[config.mk]
export PLATFORM = ihp-sg13g2
export DESIGN_NAME = demux_sec_flat
export DESIGN_NICKNAME = d
export VERILOG_FILES = /design/src/rtl/demux_sec_if.sv /design/src/rtl/demux_sec.sv /design/src/flat_wrapper.sv
export SDC_FILE = /design/constraint.sdc
export NUM_CORES = 1
export LEC_CHECK = 0
export BUFFER_PORTS_ARGS = -buffer_cell sg13g2_buf_4
export CAP_MARGIN = 30
export CORE_AREA = 22 22 85 88
export DETAILED_ROUTE_END_ITERATION = 16
export DIE_AREA = 0 0 107 110
export PLACE_DENSITY = 0.77
export RECOVER_POWER = 50
export SLEW_MARGIN = 20
export SYNTH_ARGS = -nofsm -noshare
export SYNTH_HDL_FRONTEND = slang
export SYNTH_SLANG_ARGS = --single-unit
export TNS_END_PERCENT = 20
[constraint.sdc]
create_clock -name i_Clk -period 2.21 [get_ports i_Clk]
set_input_delay 0.1105 -clock i_Clk [delete_from_list [all_inputs] [get_ports i_Clk]]
set_output_delay 0.1105 -clock i_Clk [all_outputs]
set_load 0.1 [all_outputs]
[src/rtl/demux_sec_if.sv]
// Bus bundle for demux_sec: producer side (data, select, valid/ready),
// per-channel consumer outputs with acks, and the accepted-word counter.
interface demux_sec_if #(
    parameter int ANCHO = 4
);
    logic [ANCHO-1:0] i_Datos;
    logic [1:0]       i_Sel;
    logic             i_Valido;
    logic             o_Listo;
    logic [ANCHO-1:0] o_Salida_0;
    logic [ANCHO-1:0] o_Salida_1;
    logic [ANCHO-1:0] o_Salida_2;
    logic [ANCHO-1:0] o_Salida_3;
    logic [3:0]       o_Valido;
    logic [3:0]       i_Ack;
    logic [7:0]       o_Cuenta;

    modport master (
        output i_Datos, i_Sel, i_Valido, i_Ack,
        input  o_Listo, o_Salida_0, o_Salida_1, o_Salida_2, o_Salida_3,
               o_Valido, o_Cuenta
    );

    modport slave (
        input  i_Datos, i_Sel, i_Valido, i_Ack,
        output o_Listo, o_Salida_0, o_Salida_1, o_Salida_2, o_Salida_3,
               o_Valido, o_Cuenta
    );
endinterface

[src/rtl/demux_sec.sv]
// Sequential 1-to-4 demultiplexer with one-word holding register per channel.
// Optional accepted-word counter enabled by macro DEMUX_SEC_CONTADOR_EN.
module demux_sec #(
    parameter int ANCHO = 4
) (
    input  logic        i_Clk,
    input  logic        i_Rst_n,
    demux_sec_if.slave  bus
);

    logic [ANCHO-1:0] dato_r [4];
    logic [3:0]       lleno_r;
    logic [3:0]       lleno_next_s;
    logic [3:0]       carga_s;
    logic [3:0]       entrega_s;
    logic             listo_s;
    logic             xfer_s;

    // Ready when the addressed channel is empty or is being drained this cycle.
    always_comb begin
        listo_s = 1'b0;
        if (!lleno_r[bus.i_Sel] || bus.i_Ack[bus.i_Sel]) begin
            listo_s = 1'b1;
        end else begin
            listo_s = 1'b0;
        end
    end

    assign xfer_s    = bus.i_Valido & listo_s;
    assign entrega_s = lleno_r & bus.i_Ack;

    // One-hot load strobe for the addressed channel.
    always_comb begin
        carga_s = 4'b0000;
        if (xfer_s) begin
            case (bus.i_Sel)
                2'd0:    carga_s = 4'b0001;
                2'd1:    carga_s = 4'b0010;
                2'd2:    carga_s = 4'b0100;
                2'd3:    carga_s = 4'b1000;
                default: carga_s = 4'b0000;
            endcase
        end else begin
            carga_s = 4'b0000;
        end
    end

    // A load on the same edge as a delivery keeps the channel full (no bubble).
    assign lleno_next_s = (lleno_r & ~entrega_s) | carga_s;

    // Holding registers and full flags; empty channels keep their last word.
    always_ff @(posedge i_Clk or negedge i_Rst_n) begin
        if (!i_Rst_n) begin
            for (int k = 0; k < 4; k++) begin
                dato_r[k] <= {ANCHO{1'b0}};
            end
            lleno_r <= 4'b0000;
        end else begin
            for (int k = 0; k < 4; k++) begin
                if (carga_s[k]) begin
                    dato_r[k] <= bus.i_Datos;
                end else begin
                    dato_r[k] <= dato_r[k];
                end
            end
            lleno_r <= lleno_next_s;
        end
    end

    assign bus.o_Listo    = listo_s;
    assign bus.o_Valido   = lleno_r;
    assign bus.o_Salida_0 = dato_r[0];
    assign bus.o_Salida_1 = dato_r[1];
    assign bus.o_Salida_2 = dato_r[2];
    assign bus.o_Salida_3 = dato_r[3];

`ifdef DEMUX_SEC_CONTADOR_EN
    logic [7:0] cuenta_r;

    // Accepted-word counter, wraps naturally at 8 bits.
    always_ff @(posedge i_Clk or negedge i_Rst_n) begin
        if (!i_Rst_n) begin
            cuenta_r <= 8'd0;
        end else if (xfer_s) begin
            cuenta_r <= cuenta_r + 8'd1;
        end else begin
            cuenta_r <= cuenta_r;
        end
    end

    assign bus.o_Cuenta = cuenta_r;
`else
    assign bus.o_Cuenta = 8'd0;
`endif

endmodule

[src/flat_wrapper.sv]
// flat-port wrapper written by rule: the top's interface ports become plain ports
module demux_sec_flat 
#(
    parameter int ANCHO = 4
)
  (i_Clk, i_Rst_n, bus_i_Datos, bus_i_Sel, bus_i_Valido, bus_i_Ack, bus_o_Listo, bus_o_Salida_0, bus_o_Salida_1, bus_o_Salida_2, bus_o_Salida_3, bus_o_Valido, bus_o_Cuenta);
  demux_sec_if #(.ANCHO(ANCHO)) bus_i ();
  input  logic i_Clk;
  input  logic i_Rst_n;
  input wire logic [$bits(bus_i.i_Datos)-1:0] bus_i_Datos;
  input wire logic [$bits(bus_i.i_Sel)-1:0] bus_i_Sel;
  input wire logic [$bits(bus_i.i_Valido)-1:0] bus_i_Valido;
  input wire logic [$bits(bus_i.i_Ack)-1:0] bus_i_Ack;
  output wire logic [$bits(bus_i.o_Listo)-1:0] bus_o_Listo;
  output wire logic [$bits(bus_i.o_Salida_0)-1:0] bus_o_Salida_0;
  output wire logic [$bits(bus_i.o_Salida_1)-1:0] bus_o_Salida_1;
  output wire logic [$bits(bus_i.o_Salida_2)-1:0] bus_o_Salida_2;
  output wire logic [$bits(bus_i.o_Salida_3)-1:0] bus_o_Salida_3;
  output wire logic [$bits(bus_i.o_Valido)-1:0] bus_o_Valido;
  output wire logic [$bits(bus_i.o_Cuenta)-1:0] bus_o_Cuenta;
  assign bus_i.i_Datos = bus_i_Datos;
  assign bus_i.i_Sel = bus_i_Sel;
  assign bus_i.i_Valido = bus_i_Valido;
  assign bus_i.i_Ack = bus_i_Ack;
  assign bus_o_Listo = bus_i.o_Listo;
  assign bus_o_Salida_0 = bus_i.o_Salida_0;
  assign bus_o_Salida_1 = bus_i.o_Salida_1;
  assign bus_o_Salida_2 = bus_i.o_Salida_2;
  assign bus_o_Salida_3 = bus_i.o_Salida_3;
  assign bus_o_Valido = bus_i.o_Valido;
  assign bus_o_Cuenta = bus_i.o_Cuenta;
  demux_sec #(.ANCHO(ANCHO)) u_core (.i_Clk(i_Clk), .i_Rst_n(i_Rst_n), .bus(bus_i));
endmodule
==> flow_summary.ini, run 1 <==
[die]
die_area_um2 = 11800
die_w_um = 107
nWellTaps = 0
io_pins = 42
core_area_um2 = 4040
start_util_pct = 40.1
rows = 17
chipHeight_um = 110

[timing]
hold_viol_final = 0
clock_skew_ns = 0.00110
slew_headroom_pct = 82.4
drv_fanout = 0
period_needed_ns = 0.933
fmax_mhz = 1070
final.setup.tns_ns = 0
timing.final.crit_share_pct = 42.2
tightest_slew_ns = 0.442
fin_hold_ws_ns = 0.115
finalSetupViolations = 0
grt_setup_unrepaired = false
slew_violations = 0

[synthesis]
synthFlopType = dfrbpq_1
ys_ff_latch = 20
ys_warn_count = 1
netlist.area_leader.share_pct = 60.4
seq_area_frac_synth_pct = 60.4
yosysTopAreaCell = dfrbpq_1
synth_common_cells = dfrbpq_1 (20), mux2_1 (16), buf_1 (8), o21ai_1 (4), nand2b_1 (3)
ys_top_cells_by_area = dfrbpq_1 (60%), mux2_1 (18%), buf_1 (3.6%), buf_8 (2.9%), mux4_1 (2.3%)
syn_area_per_cell_um2 = 24.6
synth.distinct_cells = 15
postSynthCellCount = 66
synth.most_common_cell = dfrbpq_1
netlist_area_um2 = 1620

[worst_hold_path]
min_path_cells = 2
min_path_type = in -> reg

[cts]
cts_setup_buffers = 0
h-tree-depth = 2
cts.path.max_buffers = 2
clk_pin_slew_ns = 0.05
root_buffer = buf_2
numCtsBuffers = 5
cts_tree = done
clk_latency_ns = 0.18
numClockSinks = 20
cts_resized = 0
hold_buffers = 0

[grt]
grt_max_degree = 9
antenna_found_initial = 0
grt.total_usage_pct = 3.97
grt_pass1_vias = 653
grt-ovfl-total = 0
grt_pass1_wl_mm = 4.77

[setup_path]
critPathMaxStageDelay_ns = 0.20
cp_top_family = flip-flops
cp_num_cells = 3
reg2reg_depth = 3
cp.arrival_ns = 0.82
worst-path-buf-inv = 1
cp_cell_sequence = nand2b_1 > mux4_1 > buf_4
start_kind = flop
crit_path_end_kind = output pin
crit_fanout = 3
critical-path-slowest-cell = dfrbpq_1
worstPathRequired_ns = 2.10
criticalPathCategory = reg -> out

[drt]
dr.pass1.iters = 2
drt_wl_total_mm = 3.13
drc = 0
wl_per_cell_um = 31.0
ant_nets = 0
wl_metal4_um = 1
maxUsedRoutingLayer = Metal4
routed-wl-metal3_mm = 1.83
wirelength_metal2_mm = 1.30
vias = 558
drt-initial-drc-count = 52
avgViaCountPerCell = 5.52

[finish]
syn2layout_area_growth_pct = 24.9
layout.cells.non_filler = 101
drive_gt1_share_pct = 33.7
num-fill-cells = 224
design_area_um2 = 2030
nNetsFinal = 116
antenna_cells = 0

[status]
status = finished clean

[power]
intPower_uw = 708
switching_power_uw = 391
ir_drop_uv = 1090
seq_power_share_pct = 53.6
fin_total_pwr_uw = 1100
p_comb_share_pct = 36.2
p_leak_uw = 0.140
pwr-share-clk_pct = 10.2
powerDensity_nw_per_um2 = 542
swShare_pct = 35.6

[placed_design]
dp_hpwl_mm = 2.71
gp_congestion = 0.536
placed_area_um2 = 2030
port_buffers = 33
dp_cells = 96

[flow_run]
max_cap_violations = 0
## worst reg2reg max path, stage by stage (launching register included)
cell and delay, ns:
dfrbpq_1 0.20, nand2b_2 0.05, and4_1 0.25, mux2_1 0.19
## power by group through the flow
stage / logic [uW] / registers, uW / clock network [uW]
2_1_floorplan: 83.4 / 817 / 0
3_3_place_gp: 413 / 599 / 0
3_5_place_dp: 417 / 599 / 0
4_1_cts: 418 / 592 / 117
5_1_grt: 412 / 596 / 126
6_report: 398 / 589 / 112
## per-stage QoR
| stage | setup slack [ns] | util, % |
|---|---|---|
| CTS | 1.25 | 51.4 |
| global route | 1.20 | 50.2 |
| detailed placement | 1.38 | 50.3 |
| floorplan | 1.05 | - |
| global placement | 1.39 | 50.3 |
| finish | 1.28 | 50.2 |
## cell usage in the layout (no fill, tap or decap)
master,instances
buf_4,26
dfrbpq_1,20
mux2_1,16
buf_1,9
tielo,8
buf_2,5
o21ai_1,4
nand2b_1,3
nand2b_2,2
and3_1,2
and4_1,2
mux4_1,1
inv_1,1
nand2_1,1
nor2b_2,1
## metal layers
metal | track usage (%) | vias to the layer above
Metal5 | 0 | -
Metal4 | 0 | 0
Metal3 | 7.77 | 2
Metal2 | 8.09 | 258
Metal1 | - | 298
## area by class of cell
class / count / area, um^2 / area share (%)
clock buffer: 5 / 45.4 / 2.24
inverter: 1 / 5.44 / 0.269
multi-input combinational: 32 / 495 / 24.4
sequential: 20 / 980 / 48.3
tie: 8 / 58.1 / 2.86
timing repair buffer: 35 / 443 / 21.8
## state kept, by name (all words and copies together), names as in the netlist
register,flops
u_core.bus.o_Salida_2,4
u_core.bus.o_Salida_0,4
u_core.bus.o_Valido,4
u_core.bus.o_Salida_1,4
u_core.bus.o_Salida_3,4
## cell families (layout without fill, tap and decap cells)
logic type | after synthesis | after routing | synth area share (%)
AOI/OAI and AO/OA | 4 | 4 | 2.24
and+or+nand+nor | 11 | 11 | 8.05
buffers and inverters | 13 | 41 | 8.61
other | 1 | 8 | 0.447
muxes | 17 | 17 | 20.2
DFF | 20 | 20 | 60.4
## worst paths after layout
path	slack (ns)	start	endpoint
worst min register to register	0.31	u_core.bus.o_Valido[3]$_DFF_PN0_	u_core.bus.o_Valido[3]$_DFF_PN0_
max in group asynchronous	1.72	i_Rst_n	u_core.bus.o_Salida_0[1]$_DFFE_PN0P_
worst min-delay path	0.12	bus_i_Sel[0]	u_core.bus.o_Valido[0]$_DFF_PN0_
worst max-delay path	1.28	u_core.bus.o_Valido[1]$_DFF_PN0_	bus_o_Listo
min in group asynchronous	0.21	i_Rst_n	u_core.bus.o_Valido[3]$_DFF_PN0_
worst max register to register	1.42	u_core.bus.o_Valido[2]$_DFF_PN0_	u_core.bus.o_Salida_2[0]$_DFFE_PN0P_
Note: power is estimated with default switching activity, not from simulation.
==> run 2, diff against run 1 <==
Settings changed: ABC_AREA from default to 1, PLACE_DENSITY 0.77 to 0.85.
Clock period 2.21 ns to 0.9 ns, I/O delays scaled along.
==> flow_summary.ini, run 2 <==
[synthesis]
postSynthCellCount = 124
syn_area_per_cell_um2 = 15.4
ys_top_cells_by_area = dfrbpq_1 (51%), nand2_1 (10%), nand3_1 (5.7%), o21ai_1 (5.7%), nor2_2 (3.4%)
ys_warn_count = 1
seq_area_frac_synth_pct = 51.4
synthFlopType = dfrbpq_1
synth.most_common_cell = nand2_1
ys_ff_latch = 20
netlist_area_um2 = 1910
yosysTopAreaCell = dfrbpq_1
synth_common_cells = nand2_1 (27), dfrbpq_1 (20), nand3_1 (12), o21ai_1 (12), inv_1 (10)
synth.distinct_cells = 20
netlist.area_leader.share_pct = 51.4

[cts]
root_buffer = buf_2
numCtsBuffers = 5
cts.path.max_buffers = 2
numClockSinks = 20
h-tree-depth = 2
cts_tree = done
clk_latency_ns = 0.20
clk_pin_slew_ns = 0.07

[finish]
design_area_um2 = 2720
register_area_um2 = 987
drive_gt1_share_pct = 37.9
final_common_cell = buf_4
multiInputGateArea_um2 = 733
final_cell_mix = buf_4 (32), nand2_1 (27), buf_1 (20), dfrbpq_1 (16)
num-fill-cells = 201
syn2layout_area_growth_pct = 42.6
nNetsFinal = 203
layout.cells.non_filler = 190
antenna_cells = 0

[grt]
antenna_found_initial = 0
grt-ovfl-total = 0
grt_max_degree = 9
grt.total_usage_pct = 5.73
grt_pass1_vias = 1027
grt_pass1_wl_mm = 6.94

[setup_path]
cp.arrival_ns = 1.06
criticalPathCategory = reg -> reg
rrSetupSlack_ns = -0.08
crit_fanout = 4
worstPathRequired_ns = 0.98
start_kind = flop
crit_path_end_kind = flop

[timing]
fin_hold_ws_ns = 0.0253
fmax_mhz = 1020
slew_headroom_pct = 89.7
timing.final.crit_share_pct = 109
fin_ws_ns = -0.0800
drv_fanout = 0
hold_viol_final = 0
period_needed_ns = 0.980
slew_violations = 0
finalSetupViolations = 17
grt_setup_unrepaired = true
tightest_slew_ns = 0.258
clock_skew_ns = 0.0130

[placed_design]
gp_congestion = 0.513
dp_cells = 175
dp_slack_ns = -0.0690
port_buffers = 33
dp_hpwl_mm = 3.54
placed_area_um2 = 2520

[worst_hold_path]
min_path_type = in -> reg

[die]
die_area_um2 = 11800
die_w_um = 107
io_pins = 42
nWellTaps = 0
core_area_um2 = 4040
chipHeight_um = 110
rows = 17
start_util_pct = 47.1

[flow_run]
max_cap_violations = 0

[drt]
routed-wl-metal3_mm = 1.77
drt_wl_total_mm = 4.91
wirelength_metal2_mm = 2.90
wl_metal4_um = 210
ant_nets = 0
avgViaCountPerCell = 5.55
dr.pass1.iters = 5
drc = 0
drt-initial-drc-count = 99
vias = 1054
wl_per_cell_um = 25.8

[power]
ir_drop_uv = 13200
powerDensity_nw_per_um2 = 1070
p_leak_uw = 0.104

[status]
violations = setup timing
status = finished with violations
[run 2: cell types whose count changed after synthesis, sizes merged, moves of 2 or more]
cell / before / now
inv: 1 / 11
nand4: 0 / 2
and4: 2 / 0
nand3: 0 / 12
nand2: 1 / 31
o21ai: 4 / 12
nor2: 0 / 14
nor3: 0 / 3
mux2: 16 / 0
and3: 2 / 0
[run 2: layer usage]
layer | GRT usage, % | vias to the layer above | share of wire, %
Metal5 | 0 | - | 0.49
Metal4 | 0.286 | 3 | 4.3
Metal3 | 7.10 | 38 | 36
Metal1 | - | 526 | -
Metal2 | 16.7 | 487 | 59
[run 2: per-stage QoR]
stage,TNS (ns),util [%],total power [uW]
finish,-0.590,67.2,2920
global route,-2.18,67.2,3030
CTS,-0.316,65.2,2910
detailed placement,-0.786,62.3,2570
global placement,-0.0140,62.3,2560
floorplan,-3.93,-,2250
[run 2: timing repair]
| item | in CTS | in global routing |
|---|---|---|
| hold endpoints to repair | 1 | 5 |
| setup buffers | 2 | 0 |
| hold buffers | 1 | 5 |
| resized for setup | 4 | 4 |
| pin swaps | 2 | 1 |
| endpoints found under the setup margin | 16 | 19 |
[run 2: worst paths after layout]
check                                                     start                                    to  cells after the start
setup / recovery               u_core.bus.o_Valido[1]$_DFF_PN0_  u_core.bus.o_Salida_1[2]$_DFFE_PN0P_                      8
hold reg to reg            u_core.bus.o_Salida_3[2]$_DFFE_PN0P_  u_core.bus.o_Salida_3[2]$_DFFE_PN0P_                      2
hold / removal                                     bus_i_Ack[2]      u_core.bus.o_Valido[2]$_DFF_PN0_                      2
setup reg to reg               u_core.bus.o_Valido[1]$_DFF_PN0_  u_core.bus.o_Salida_1[2]$_DFFE_PN0P_                      8
max in group asynchronous                               i_Rst_n  u_core.bus.o_Salida_0[3]$_DFFE_PN0P_                      2
min in group asynchronous                               i_Rst_n  u_core.bus.o_Salida_1[1]$_DFFE_PN0P_                      1
[run 2: critical path, cell delays in order, from the launching register on]
cell and delay [ns]:
dfrbpq_2 0.21, nor2_2 0.07, nand2b_2 0.11, nand2_2 0.05
nand2_2 0.05, nand4_1 0.14, buf_2 0.14, nand2_1 0.05
nand2_1 0.05
[run 2: kinds of logic (layout without fill, tap and decap cells)]
| logic type | count (synthesis) | after routing | synth area share, % |
|---|---|---|---|
| AO/OA/AOI/OAI | 12 | 12 | 5.71 |
| other | 1 | 8 | 0.381 |
| AND/OR/NAND/NOR | 68 | 68 | 31.3 |
| buffers and inverters | 23 | 82 | 11.1 |
| flip-flops | 20 | 20 | 51.4 |
[run 2: area by class of cell]
type / instances / share of cell area (%)
sequential: 20 / 36.3
timing repair buffer: 64 / 29.8
multi-input combinational: 80 / 27.0
inverter: 11 / 2.54
clock buffer: 7 / 2.20
tie: 8 / 2.14
[run 2: report_power, final]
| group | switching, uW | internal (uW) |
|---|---|---|
| Combinational | 824 | 299 |
| Sequential | 61.9 | 1400 |
| Clock | 199 | 136 |
| Total | 1090 | 1830 |
==> run 3, diff against run 2 <==
==> constraint.sdc (replaced) <==
create_clock -name i_Clk -period 0.9 [get_ports i_Clk]
set_input_delay 0.045 -clock i_Clk [delete_from_list [all_inputs] [get_ports i_Clk]]
set_output_delay 0.045 -clock i_Clk [all_outputs]
set_load 0.01 [all_outputs]
==> flow_summary.ini, run 3 (synthesis gave the netlist of run 2 again) <==
[cts]
clk_pin_slew_ns = 0.05
cts_tree = done
cts.path.max_buffers = 2
clk_latency_ns = 0.20
root_buffer = buf_2
h-tree-depth = 2
numClockSinks = 20
numCtsBuffers = 5

[finish]
multiInputGateArea_um2 = 729
final_common_cell = buf_4
final_cell_mix = buf_4 (33), nand2_1 (26), dfrbpq_1 (17), buf_1 (16)
register_area_um2 = 985
num-fill-cells = 205
nNetsFinal = 196
design_area_um2 = 2640
drive_gt1_share_pct = 35.9
antenna_cells = 0
syn2layout_area_growth_pct = 38.4

[setup_path]
cp.arrival_ns = 1.00
cp_cell_sequence = nand3_1 > nand2_1 > nor2_2 > nor2_2 > nor2_2 > nand2b_1 > buf_8 > o21ai_1
worstPathRequired_ns = 0.97
cp_num_cells = 8
reg2reg_depth = 8
crit_fanout = 8
cp_top_family = simple AND/OR/NAND/NOR gates
criticalPathCategory = reg -> reg
crit_path_end_kind = flop
rrSetupSlack_ns = -0.03
critPathMaxStageDelay_ns = 0.21
crit_top_cell = nor2_2
critical-path-slowest-cell = dfrbpq_2
start_kind = flop
worst-path-buf-inv = 1

[die]
io_pins = 42
die_area_um2 = 11800
nWellTaps = 0
chipHeight_um = 110
core_area_um2 = 4040
rows = 17
start_util_pct = 47.1
die_w_um = 107

[grt]
grt_pass1_wl_mm = 6.64
antenna_found_initial = 0
grt-ovfl-total = 0
grt_pass1_vias = 989
grt.total_usage_pct = 5.37
grt_max_degree = 9

[drt]
drt-initial-drc-count = 65
vias = 974
routed-wl-metal3_mm = 1.76
wl_per_cell_um = 24.8
avgViaCountPerCell = 5.38
drc = 0
wl_metal4_um = 60
dr.pass1.iters = 4
wirelength_metal2_mm = 2.67
ant_nets = 0
drt_wl_total_mm = 4.48

[flow_run]
max_cap_violations = 0

[power]
fin_total_pwr_uw = 2270
p_leak_uw = 0.108
powerDensity_nw_per_um2 = 862
ir_drop_uv = 6700

[timing]
finalSetupViolations = 11
grt_setup_unrepaired = true
period_needed_ns = 0.932
tightest_slew_ns = 0.236
fmax_mhz = 1070
fin_hold_ws_ns = 0.0101
timing.final.crit_share_pct = 104
hold_viol_final = 0
slew_violations = 0
drv_fanout = 0
clock_skew_ns = 0.00625
fin_ws_ns = -0.0323
slew_headroom_pct = 90.6

[status]
violations = setup timing
status = finished with violations

[worst_hold_path]
min_path_type = in -> reg
min_path_cells = 2

[placed_design]
port_buffers = 33
dp_hpwl_mm = 3.55
placed_area_um2 = 2470
gp_congestion = 0.520
## run 3: changes by cell type in the layout (fill, tap and decap cells not counted), moves of 2 or more
cell	before	now
inv_1	8	10
dlygate4sd3_1	6	3
buf_1	20	16
inv_2	2	0
nor2_1	4	6
buf_2	10	5
nor2_2	10	8
## run 3: final timing paths
path                                                   endpoint                                  from
hold reg to reg            u_core.bus.o_Salida_3[3]$_DFFE_PN0P_  u_core.bus.o_Salida_3[3]$_DFFE_PN0P_
max in group asynchronous      u_core.bus.o_Valido[3]$_DFF_PN0_                               i_Rst_n
setup / recovery           u_core.bus.o_Salida_2[0]$_DFFE_PN0P_      u_core.bus.o_Valido[2]$_DFF_PN0_
setup reg to reg           u_core.bus.o_Salida_2[0]$_DFFE_PN0P_      u_core.bus.o_Valido[2]$_DFF_PN0_
min in group asynchronous  u_core.bus.o_Salida_1[1]$_DFFE_PN0P_                               i_Rst_n
hold / removal                 u_core.bus.o_Valido[3]$_DFF_PN0_                          bus_i_Ack[3]
## run 3: power by group
group | internal (uW) | switching [uW] | total, uW
registers | 1400 | 61.7 | 1460
clock network | 111 | 189 | 300
logic | 281 | 229 | 511
total | 1790 | 481 | 2270
## run 3: through the flow
step,setup WS (ns),TNS [ns],util [%],std cells
after floorplan,0.0470,0,-,131
after global placement,-0.0354,-0.233,61.1,170
after detailed placement,-0.0901,-1.01,61.1,170
after CTS,-0.0446,-0.283,62.6,176
after global routing,-0.0916,-1.01,65.2,181
final,-0.0323,-0.229,65.2,181
## run 3: final cells by class
type,instances,area share [%]
Clock buffer,5,1.72
Inverter,11,2.48
Multi-Input combinational cell,80,27.7
Sequential cell,20,37.4
Tie cell,8,2.20
Timing Repair Buffer,57,28.6
## run 3: worst reg2reg max path: stages (launching register included)
cell and delay (ns):
dfrbpq_2 0.21, nand3_1 0.04, nand2_1 0.07, nor2_2 0.07, nor2_2 0.05, nor2_2 0.06, nand2b_1 0.11, buf_8 0.11
o21ai_1 0.08
## run 3: repair_timing
| action | in CTS | in global routing |
|---|---|---|
| pin swaps | 0 | 4 |
| setup endpoints to repair | 17 | 18 |
| setup buffers | 1 | 2 |
| hold buffers | 0 | 3 |
| resized for setup | 2 | 8 |
| hold endpoints to repair | 0 | 3 |
## run 3: layer usage
| layer | global-route usage (%) | up-vias | share of wire [%] |
|---|---|---|---|
| Metal1 | - | 507 | - |
| Metal2 | 15.0 | 449 | 59 |
| Metal3 | 7.36 | 18 | 39 |
| Metal4 | 0 | 0 | 1.3 |
| Metal5 | 0 | - | 0 |
